### config.mk
export PLATFORM = ihp-sg13g2
export DESIGN_NAME = line_engine
export DESIGN_NICKNAME = d
export VERILOG_FILES = /design/src/rtl/line_engine_pkg.sv /design/src/rtl/line_engine_stepper.sv /design/src/rtl/line_engine.sv
export SDC_FILE = /design/constraint.sdc
export NUM_CORES = 1
export LEC_CHECK = 0
export BUFFER_PORTS_ARGS = -buffer_cell sg13g2_buf_2
export CELL_PAD_IN_SITES_DETAIL_PLACEMENT = 1
export CELL_PAD_IN_SITES_GLOBAL_PLACEMENT = 1
export CORE_MARGIN = 30
export CORE_UTILIZATION = 45
export CTS_BUF_LIST = sg13g2_buf_2 sg13g2_buf_4 sg13g2_buf_8
export CTS_CLUSTER_DIAMETER = 60
export DETAILED_ROUTE_END_ITERATION = 16
export PLACE_DENSITY = 0.8
export SLEW_MARGIN = 20
export SYNTH_ARGS = -nofsm -noshare
export SYNTH_HDL_FRONTEND = slang
export SYNTH_SLANG_ARGS = --single-unit
### constraint.sdc
create_clock -name clk -period 2.74 [get_ports clk]
set_input_delay 0.548 -clock clk [delete_from_list [all_inputs] [get_ports clk]]
set_output_delay 0.548 -clock clk [all_outputs]
set_load 0.01 [all_outputs]
### src/rtl/line_engine_pkg.sv
// -----------------------------------------------------------------------------
// line_engine_pkg
// Shared definitions for the Bresenham line engine.
//   - le_state_e      : FSM state encoding (IDLE, SWAP, INIT, DRAW)
//   - H_RES_DEFAULT   : default visible width in pixels
//   - V_RES_DEFAULT   : default visible height in lines
//   - pixel_addr()    : linear framebuffer address, y*h_res + x
// -----------------------------------------------------------------------------
package line_engine_pkg;

   typedef enum logic [1:0] {
      ST_IDLE = 2'd0,
      ST_SWAP = 2'd1,
      ST_INIT = 2'd2,
      ST_DRAW = 2'd3
   } le_state_e;

   localparam int H_RES_DEFAULT = 1024;
   localparam int V_RES_DEFAULT = 768;

   // Full 32-bit result; callers cast down to their address width.
   function automatic logic [31:0] pixel_addr(input logic [31:0] px,
                                              input logic [31:0] py,
                                              input logic [31:0] h_res);
      return (py * h_res) + px;
   endfunction

endpackage

### src/rtl/line_engine_stepper.sv
// -----------------------------------------------------------------------------
// bresenham_stepper
// Walks one line with the integer Bresenham recurrence.
//   prep          : normalise raw endpoints (steep swap, then endpoint order)
//   load          : initialise dx/dy/ystep/err and the cursor from them
//   advance       : take one step along the major axis
//   x0..y1        : raw endpoints (only used while prep is high)
//   px, py        : plot point of the current step, on_screen: it is visible
//   last          : current step is the final one of the line
//   nxt_px/py     : plot point after this edge (lets the owner register it)
//   nxt_on_screen : visibility of that next point
// -----------------------------------------------------------------------------
module bresenham_stepper
   import line_engine_pkg::*;
#(
   parameter int H_RES      = H_RES_DEFAULT,
   parameter int V_RES      = V_RES_DEFAULT,
   parameter int COORD_BITS = 11
) (
   input  logic                  clk,
   input  logic                  rst_b,
   input  logic                  prep,
   input  logic                  load,
   input  logic                  advance,
   input  logic [COORD_BITS-1:0] x0,
   input  logic [COORD_BITS-1:0] y0,
   input  logic [COORD_BITS-1:0] x1,
   input  logic [COORD_BITS-1:0] y1,
   output logic [COORD_BITS-1:0] px,
   output logic [COORD_BITS-1:0] py,
   output logic                  on_screen,
   output logic                  last,
   output logic [COORD_BITS-1:0] nxt_px,
   output logic [COORD_BITS-1:0] nxt_py,
   output logic                  nxt_on_screen
);

   localparam int EW = COORD_BITS + 2;
   localparam logic [COORD_BITS-1:0] ONE = COORD_BITS'(1'b1);

   logic [COORD_BITS-1:0] ex0_r, ey0_r, ex1_r, ey1_r;
   logic [COORD_BITS-1:0] cx_r, cy_r, dx_r, dy_r;
   logic                  steep_r, ystep_neg_r;
   logic signed [EW-1:0]  err_r;

   logic [COORD_BITS-1:0] adx_s, ady_s, ax0_s, ay0_s, ax1_s, ay1_s;
   logic                  steep_s;
   logic [COORD_BITS-1:0] ldx_s, ldy_s;
   logic signed [EW-1:0]  err_dec_s;
   logic [COORD_BITS-1:0] cx_n, cy_n, dx_n, dy_n;
   logic                  yneg_n;
   logic signed [EW-1:0]  err_n;

   // Steepness test and x/y exchange of the raw endpoints.
   always_comb begin
      adx_s   = (x1 >= x0) ? (x1 - x0) : (x0 - x1);
      ady_s   = (y1 >= y0) ? (y1 - y0) : (y0 - y1);
      steep_s = (ady_s > adx_s);
      if (steep_s) begin
         ax0_s = y0;
         ay0_s = x0;
         ax1_s = y1;
         ay1_s = x1;
      end else begin
         ax0_s = x0;
         ay0_s = y0;
         ax1_s = x1;
         ay1_s = y1;
      end
   end

   // Next cursor/error state for load, advance or hold.
   always_comb begin
      ldx_s     = ex1_r - ex0_r;
      ldy_s     = (ey1_r >= ey0_r) ? (ey1_r - ey0_r) : (ey0_r - ey1_r);
      err_dec_s = err_r - $signed({2'b00, dy_r});
      cx_n      = cx_r;
      cy_n      = cy_r;
      dx_n      = dx_r;
      dy_n      = dy_r;
      yneg_n    = ystep_neg_r;
      err_n     = err_r;
      if (load) begin
         dx_n   = ldx_s;
         dy_n   = ldy_s;
         yneg_n = ~(ey0_r < ey1_r);
         err_n  = $signed({3'b000, ldx_s[COORD_BITS-1:1]});
         cx_n   = ex0_r;
         cy_n   = ey0_r;
      end else if (advance) begin
         cx_n = cx_r + ONE;
         // Sign bit of err-dy decides whether the minor axis moves.
         if (err_dec_s[EW-1]) begin
            cy_n  = ystep_neg_r ? (cy_r - ONE) : (cy_r + ONE);
            err_n = err_dec_s + $signed({2'b00, dx_r});
         end else begin
            cy_n  = cy_r;
            err_n = err_dec_s;
         end
      end else begin
         cx_n  = cx_r;
         err_n = err_r;
      end
   end

   // Plot point decode for the current and the upcoming step.
   always_comb begin
      px            = steep_r ? cy_r : cx_r;
      py            = steep_r ? cx_r : cy_r;
      nxt_px        = steep_r ? cy_n : cx_n;
      nxt_py        = steep_r ? cx_n : cy_n;
      on_screen     = (32'(px) < 32'(H_RES)) && (32'(py) < 32'(V_RES));
      nxt_on_screen = (32'(nxt_px) < 32'(H_RES)) && (32'(nxt_py) < 32'(V_RES));
      last          = (cx_r == ex1_r);
   end

   // Normalised endpoints, captured during SWAP; endpoint order fixed by x.
   always_ff @(posedge clk) begin
      if (!rst_b) begin
         steep_r <= 1'b0;
         ex0_r   <= '0;
         ey0_r   <= '0;
         ex1_r   <= '0;
         ey1_r   <= '0;
      end else if (prep) begin
         steep_r <= steep_s;
         if (ax0_s > ax1_s) begin
            ex0_r <= ax1_s;
            ey0_r <= ay1_s;
            ex1_r <= ax0_s;
            ey1_r <= ay0_s;
         end else begin
            ex0_r <= ax0_s;
            ey0_r <= ay0_s;
            ex1_r <= ax1_s;
            ey1_r <= ay1_s;
         end
      end
   end

   // Cursor, deltas and error accumulator.
   always_ff @(posedge clk) begin
      if (!rst_b) begin
         cx_r        <= '0;
         cy_r        <= '0;
         dx_r        <= '0;
         dy_r        <= '0;
         ystep_neg_r <= 1'b0;
         err_r       <= '0;
      end else begin
         cx_r        <= cx_n;
         cy_r        <= cy_n;
         dx_r        <= dx_n;
         dy_r        <= dy_n;
         ystep_neg_r <= yneg_n;
         err_r       <= err_n;
      end
   end

endmodule

### src/rtl/line_engine.sv
// -----------------------------------------------------------------------------
// line_engine
// Bresenham line accelerator writing 1-bit pixels into the framebuffer.
//   clk, rst_b           : pixel clock, synchronous active-low reset
//   start_valid/ready    : command handshake (ready only in IDLE)
//   x0, y0, x1, y1, color: command, sampled on the handshake
//   busy                 : handshake until done
//   done                 : one-cycle pulse after the final step
//   fb_we/addr/wdata     : registered framebuffer write request
//   fb_ready             : write accepted when fb_we && fb_ready
// -----------------------------------------------------------------------------
module line_engine
   import line_engine_pkg::*;
#(
   parameter int H_RES      = H_RES_DEFAULT,
   parameter int V_RES      = V_RES_DEFAULT,
   parameter int COORD_BITS = 11,
   parameter int ADDR_BITS  = 20
) (
   input  logic                  clk,
   input  logic                  rst_b,
   input  logic                  start_valid,
   output logic                  start_ready,
   input  logic [COORD_BITS-1:0] x0,
   input  logic [COORD_BITS-1:0] y0,
   input  logic [COORD_BITS-1:0] x1,
   input  logic [COORD_BITS-1:0] y1,
   input  logic                  color,
   output logic                  busy,
   output logic                  done,
   output logic                  fb_we,
   output logic [ADDR_BITS-1:0]  fb_addr,
   output logic                  fb_wdata,
   input  logic                  fb_ready
);

   le_state_e             state_r, state_nxt_s;
   logic [COORD_BITS-1:0] x0_r, y0_r, x1_r, y1_r;
   logic                  color_r;
   logic                  prep_s, load_s, step_s, adv_s;
   logic [COORD_BITS-1:0] px_s, py_s, nxt_px_s, nxt_py_s;
   logic                  on_screen_s, last_s, nxt_on_screen_s;

   bresenham_stepper #(
      .H_RES      (H_RES),
      .V_RES      (V_RES),
      .COORD_BITS (COORD_BITS)
   ) u_stepper (
      .clk           (clk),
      .rst_b         (rst_b),
      .prep          (prep_s),
      .load          (load_s),
      .advance       (adv_s),
      .x0            (x0_r),
      .y0            (y0_r),
      .x1            (x1_r),
      .y1            (y1_r),
      .px            (px_s),
      .py            (py_s),
      .on_screen     (on_screen_s),
      .last          (last_s),
      .nxt_px        (nxt_px_s),
      .nxt_py        (nxt_py_s),
      .nxt_on_screen (nxt_on_screen_s)
   );

   // FSM state register.
   always_ff @(posedge clk) begin
      if (!rst_b) begin
         state_r <= ST_IDLE;
      end else begin
         state_r <= state_nxt_s;
      end
   end

   // FSM next-state logic.
   always_comb begin
      state_nxt_s = state_r;
      case (state_r)
         ST_IDLE: begin
            if (start_valid) state_nxt_s = ST_SWAP;
            else             state_nxt_s = ST_IDLE;
         end
         ST_SWAP: state_nxt_s = ST_INIT;
         ST_INIT: state_nxt_s = ST_DRAW;
         ST_DRAW: begin
            if (step_s && last_s) state_nxt_s = ST_IDLE;
            else                  state_nxt_s = ST_DRAW;
         end
         default: state_nxt_s = ST_IDLE;
      endcase
   end

   // FSM decoded controls; off-screen steps advance without waiting for the port.
   always_comb begin
      start_ready = 1'b0;
      prep_s      = 1'b0;
      load_s      = 1'b0;
      step_s      = 1'b0;
      case (state_r)
         ST_IDLE: start_ready = 1'b1;
         ST_SWAP: prep_s      = 1'b1;
         ST_INIT: load_s      = 1'b1;
         ST_DRAW: step_s      = (~on_screen_s) | fb_ready;
         default: start_ready = 1'b0;
      endcase
      // The final step ends the line; the cursor is not moved past x1.
      adv_s = step_s & ~last_s;
   end

   // Command capture on the handshake.
   always_ff @(posedge clk) begin
      if (!rst_b) begin
         x0_r    <= '0;
         y0_r    <= '0;
         x1_r    <= '0;
         y1_r    <= '0;
         color_r <= 1'b0;
      end else if ((state_r == ST_IDLE) && start_valid) begin
         x0_r    <= x0;
         y0_r    <= y0;
         x1_r    <= x1;
         y1_r    <= y1;
         color_r <= color;
      end
   end

   // Registered status and write port, built from the point the stepper moves to.
   // A stalled step leaves the stepper unchanged, so the request holds by itself.
   always_ff @(posedge clk) begin
      if (!rst_b) begin
         busy     <= 1'b0;
         done     <= 1'b0;
         fb_we    <= 1'b0;
         fb_addr  <= '0;
         fb_wdata <= 1'b0;
      end else begin
         busy <= (state_nxt_s != ST_IDLE);
         done <= (state_r == ST_DRAW) && (state_nxt_s == ST_IDLE);
         if ((state_nxt_s == ST_DRAW) && nxt_on_screen_s) begin
            fb_we    <= 1'b1;
            fb_addr  <= ADDR_BITS'(pixel_addr(32'(nxt_px_s), 32'(nxt_py_s), 32'(H_RES)));
            fb_wdata <= color_r;
         end else begin
            fb_we    <= 1'b0;
            fb_addr  <= '0;
            fb_wdata <= 1'b0;
         end
      end
   end

endmodule

==> impl_metrics.toml <==
[setup_path]
crit_fanout = 6
cp.arrival_ps = 3560
cp-start-kind = "flop"
cp.buffers_inverters = 8
slowest_stage = "dfrbpq_1"
cp-end-kind = "flop"
slowest_delay_ps = 220
cp.required_ps = 2900
path_cells = "buf_1 -> xor2_1 -> nor4_2 -> o21ai_1 -> buf_1 -> a21oi_2 -> buf_1 -> buf_1 -> nor4_1 -> nor4_2 -> nor2b_2 -> mux2_1 -> a221oi_1 -> a221oi_1 -> o21ai_1 -> a21o_1 -> a221oi_1 -> buf_2 -> nand2_2 -> buf_8 -> mux2_2 -> buf_8 -> buf_8 -> a221oi_1"
crit_family = "compound AO/OA/AOI/OAI gates"
critPathLaunch = "x1_r[4]$_SDFFE_PN0P_"
r2r-start = "x1_r[4]$_SDFFE_PN0P_"
criticalPathCategory = "reg -> reg"

[final_layout]
drive_gt1_share_pct = 14.0
finalNetCount = 2725
finalInstanceArea_mm2 = 0.0335
layout_common_cells = "buf_1 (493), nor2_1 (198), a21oi_1 (180)"
final_core_util_pct = 56.8
fin_cells = 2688
seq_area_mm2 = 0.00855
final_common_cell = "buf_1"
multiInputGateArea_mm2 = 0.0161
fillCellCount = 4329
area_growth_pct = 24.7
diodes = 0

[route]
wl_metal4_um = 8970
antenna_left = 0
metal3_length_um = 31200
wl_um = 85100
drt_iter0_drc = 1397
vias_per_cell = 6.60
routedLengthmetal2_um = 44900
drt_pre_antenna_iters = 5
via_count = 17735
drc = 0
wl_per_cell_um = 31.7

[sta]
clock_skew_ps = 14.0
slew_headroom_pct = 83.4
maxSlewViolCount = 0
fmax_ghz = 0.294
setup_viol = 76
rsz0062_at_grt = "yes"
min_period_ps = 3400
period_share_pct = 124
worstMarginPinSlew_ps = 417
finalWorstSetupSlack_ps = -663
drv_fanout = 1
hold_violations = 0

[place]
placed_cell_area_mm2 = 0.0300
gp_congestion = 0.503
numPortBuffers = 73
dp.cells = 2504
place_hpwl_um = 58800
dp_slack_ps = -437

[clocking]
h-tree-depth = 5
clk_path_buf_depth = 3
cts_sinks = 174
clk_pin_slew_ps = 30
cts_buffers = 49
cts-root-buf = "buf_8"
hold_buffers = 0
cts_tree = "built"
clock_latency_ps = 330

[global_route]
grt_util_metal2_pct = 28.6
grt_pass1_vias = 16661
grt.overflow.total = 0
grt_max_degree = 17
metal4_usage_pct = 0.971
grtUsageTotal_pct = 10.6
gr-max-usage-layer = "Metal2"
antenna_found_initial = 0
grtUsagemetal3_pct = 14.4
grt_pass1_wl_um = 117000

[power_and_ir_drop]
clkPwrFrac_pct = 13.9
combPwrFrac_pct = 59.9
leakage_nw = 1460
swShare_pct = 37.6
power_density_mw_per_mm2 = 471
vdd_drop_max_uv = 8500
p_int_mw = 9.85
p_total_mw = 15.8
power_frac_seq_pct = 26.2
power.switching_mw = 5.93

[worst_hold_path]
hold_path_class = "reg -> reg"
hold_start = "color_r$_SDFFE_PN0P_"

[floorplanning]
initial_core_util_pct = 45.5
die_h_um = 304
dieArea_mm2 = 0.0926
tap_cells = 0
row_count = 64
fp.dieW_um = 304
coreArea_mm2 = 0.0590
ios = 74

[status]
status = "finished, violations left"
failed_checks = "max-fanout violations, negative setup slack"

[yosys]
netlist.area_leader.share_pct = 31.7
synth_area_leader_cell = "dfrbpq_1"
synth_area_leaders = "dfrbpq_1 (32%), a21oi_1 (7.2%), o21ai_1 (6.0%)"
syn_area_mm2 = 0.0269
synth_cell_types = 40
syn_avg_cell_area_um2 = 13.1
synth_flop_cell = "dfrbpq_1"
ys_seq_area_share_pct = 31.7
yosysWarnings = 1
ys_ff_latch = 174
syn_inst = 2057

[flow_run]
cap_viol_max_count = 0
==> cell usage after synthesis, types with 11 or more instances <==
cell,count
a21oi_1,212
inv_1,77
buf_8,14
or2_1,11
dfrbpq_1,174
nand2_1,178
o21ai_1,177
nand2b_1,46
xnor2_1,73
xor2_1,64
buf_1,188
a21o_1,26
nand4_1,30
and3_1,16
buf_2,46
nor4_1,22
and2_1,45
buf_4,23
a221oi_1,81
nor3_1,85
nand3_1,83
nor2b_1,48
nor2_1,216
mux2_1,59
==> metrics by stage <==
step | TNS [ps] | hold WS [ps]
3_5_place_dp | -18350 | 269
5_1_grt | -46560 | 295
3_3_place_gp | -9160 | 262
6_report | -32620 | 284
2_1_floorplan | -4600 | 251
4_1_cts | -13140 | 276
==> worst paths after layout <==
path | endpoint | slack (ps) | cells past startpoint
setup reg to reg | u_stepper.ex0_r[9]$_SDFFE_PN0P_ | -660 | 24
hold / removal | fb_wdata$_SDFF_PN0_ | 280 | 2
hold reg to reg | fb_wdata$_SDFF_PN0_ | 280 | 2
setup / recovery | u_stepper.ex0_r[9]$_SDFFE_PN0P_ | -660 | 24
==> timing repair <==
action | CTS | global route
setup buffers | 69 | 69
gates cloned | 0 | 0
setup endpoints to repair | 76 | 88
resized for setup | 76 | 151
pin swaps | 55 | 131
==> power by group through the flow <==
stage	Sequential, mW	Combinational, mW	Clock [mW]
after floorplan	3.96	5.22	0
after global placement	4.13	6.55	0
after detailed placement	4.15	6.85	0
after CTS	4.13	7.68	2.17
after global routing	4.17	10.0	2.31
final	4.14	9.45	2.19
==> worst min-delay path: cells and delay by family, from the launching register on <==
kind / cells / cell delay [ps]
buf+inv: 1 / 40
flops: 1 / 180
simple gates: 1 / 30
==> metal layers <==
layer | vias up | part of all wire, %
Metal1 | 8245 | -
Metal2 | 8423 | 53
Metal3 | 1055 | 37
Metal4 | 12 | 11
Metal5 | - | 0.054
==> cells by family (layout without fill, tap and decap cells) <==
family | after synthesis | in the layout | synth area share [%]
AND/OR/NAND/NOR | 826 | 826 | 26.7
multiplexers | 61 | 61 | 4.13
XOR/XNOR | 137 | 137 | 7.40
buffers and inverters | 349 | 807 | 10.7
AO/OA/AOI/OAI | 509 | 509 | 19.3
flip-flops | 174 | 174 | 31.7
other | 1 | 174 | 0.0270
==> sequential cells by signal (all words and copies together) (netlist names) <==
signal / cells
color_r: 1
y1_r: 11
x1_r: 11
fb_wdata: 1
u_stepper.ex0_r: 11
u_stepper.dx_r: 11
state_r: 2
u_stepper.ystep_neg_r: 1
fb_we: 1
y0_r: 11
done: 1
u_stepper.ex1_r: 11
x0_r: 11
u_stepper.ey0_r: 11
u_stepper.dy_r: 11
busy: 1
u_stepper.ey1_r: 11
u_stepper.steep_r: 1
u_stepper.cy_r: 11
u_stepper.cx_r: 11
fb_addr: 20
u_stepper.err_r: 13
==> final cells by class <==
cell class	count	area share, %
multi-input combinational	1533	48.2
clock inverter	14	0.227
tie	174	3.77
sequential	174	25.5
timing repair buffer	666	17.6
inverter	78	1.29
clock buffer	49	3.45
No activity file was read; power rests on OpenSTA's default activity.
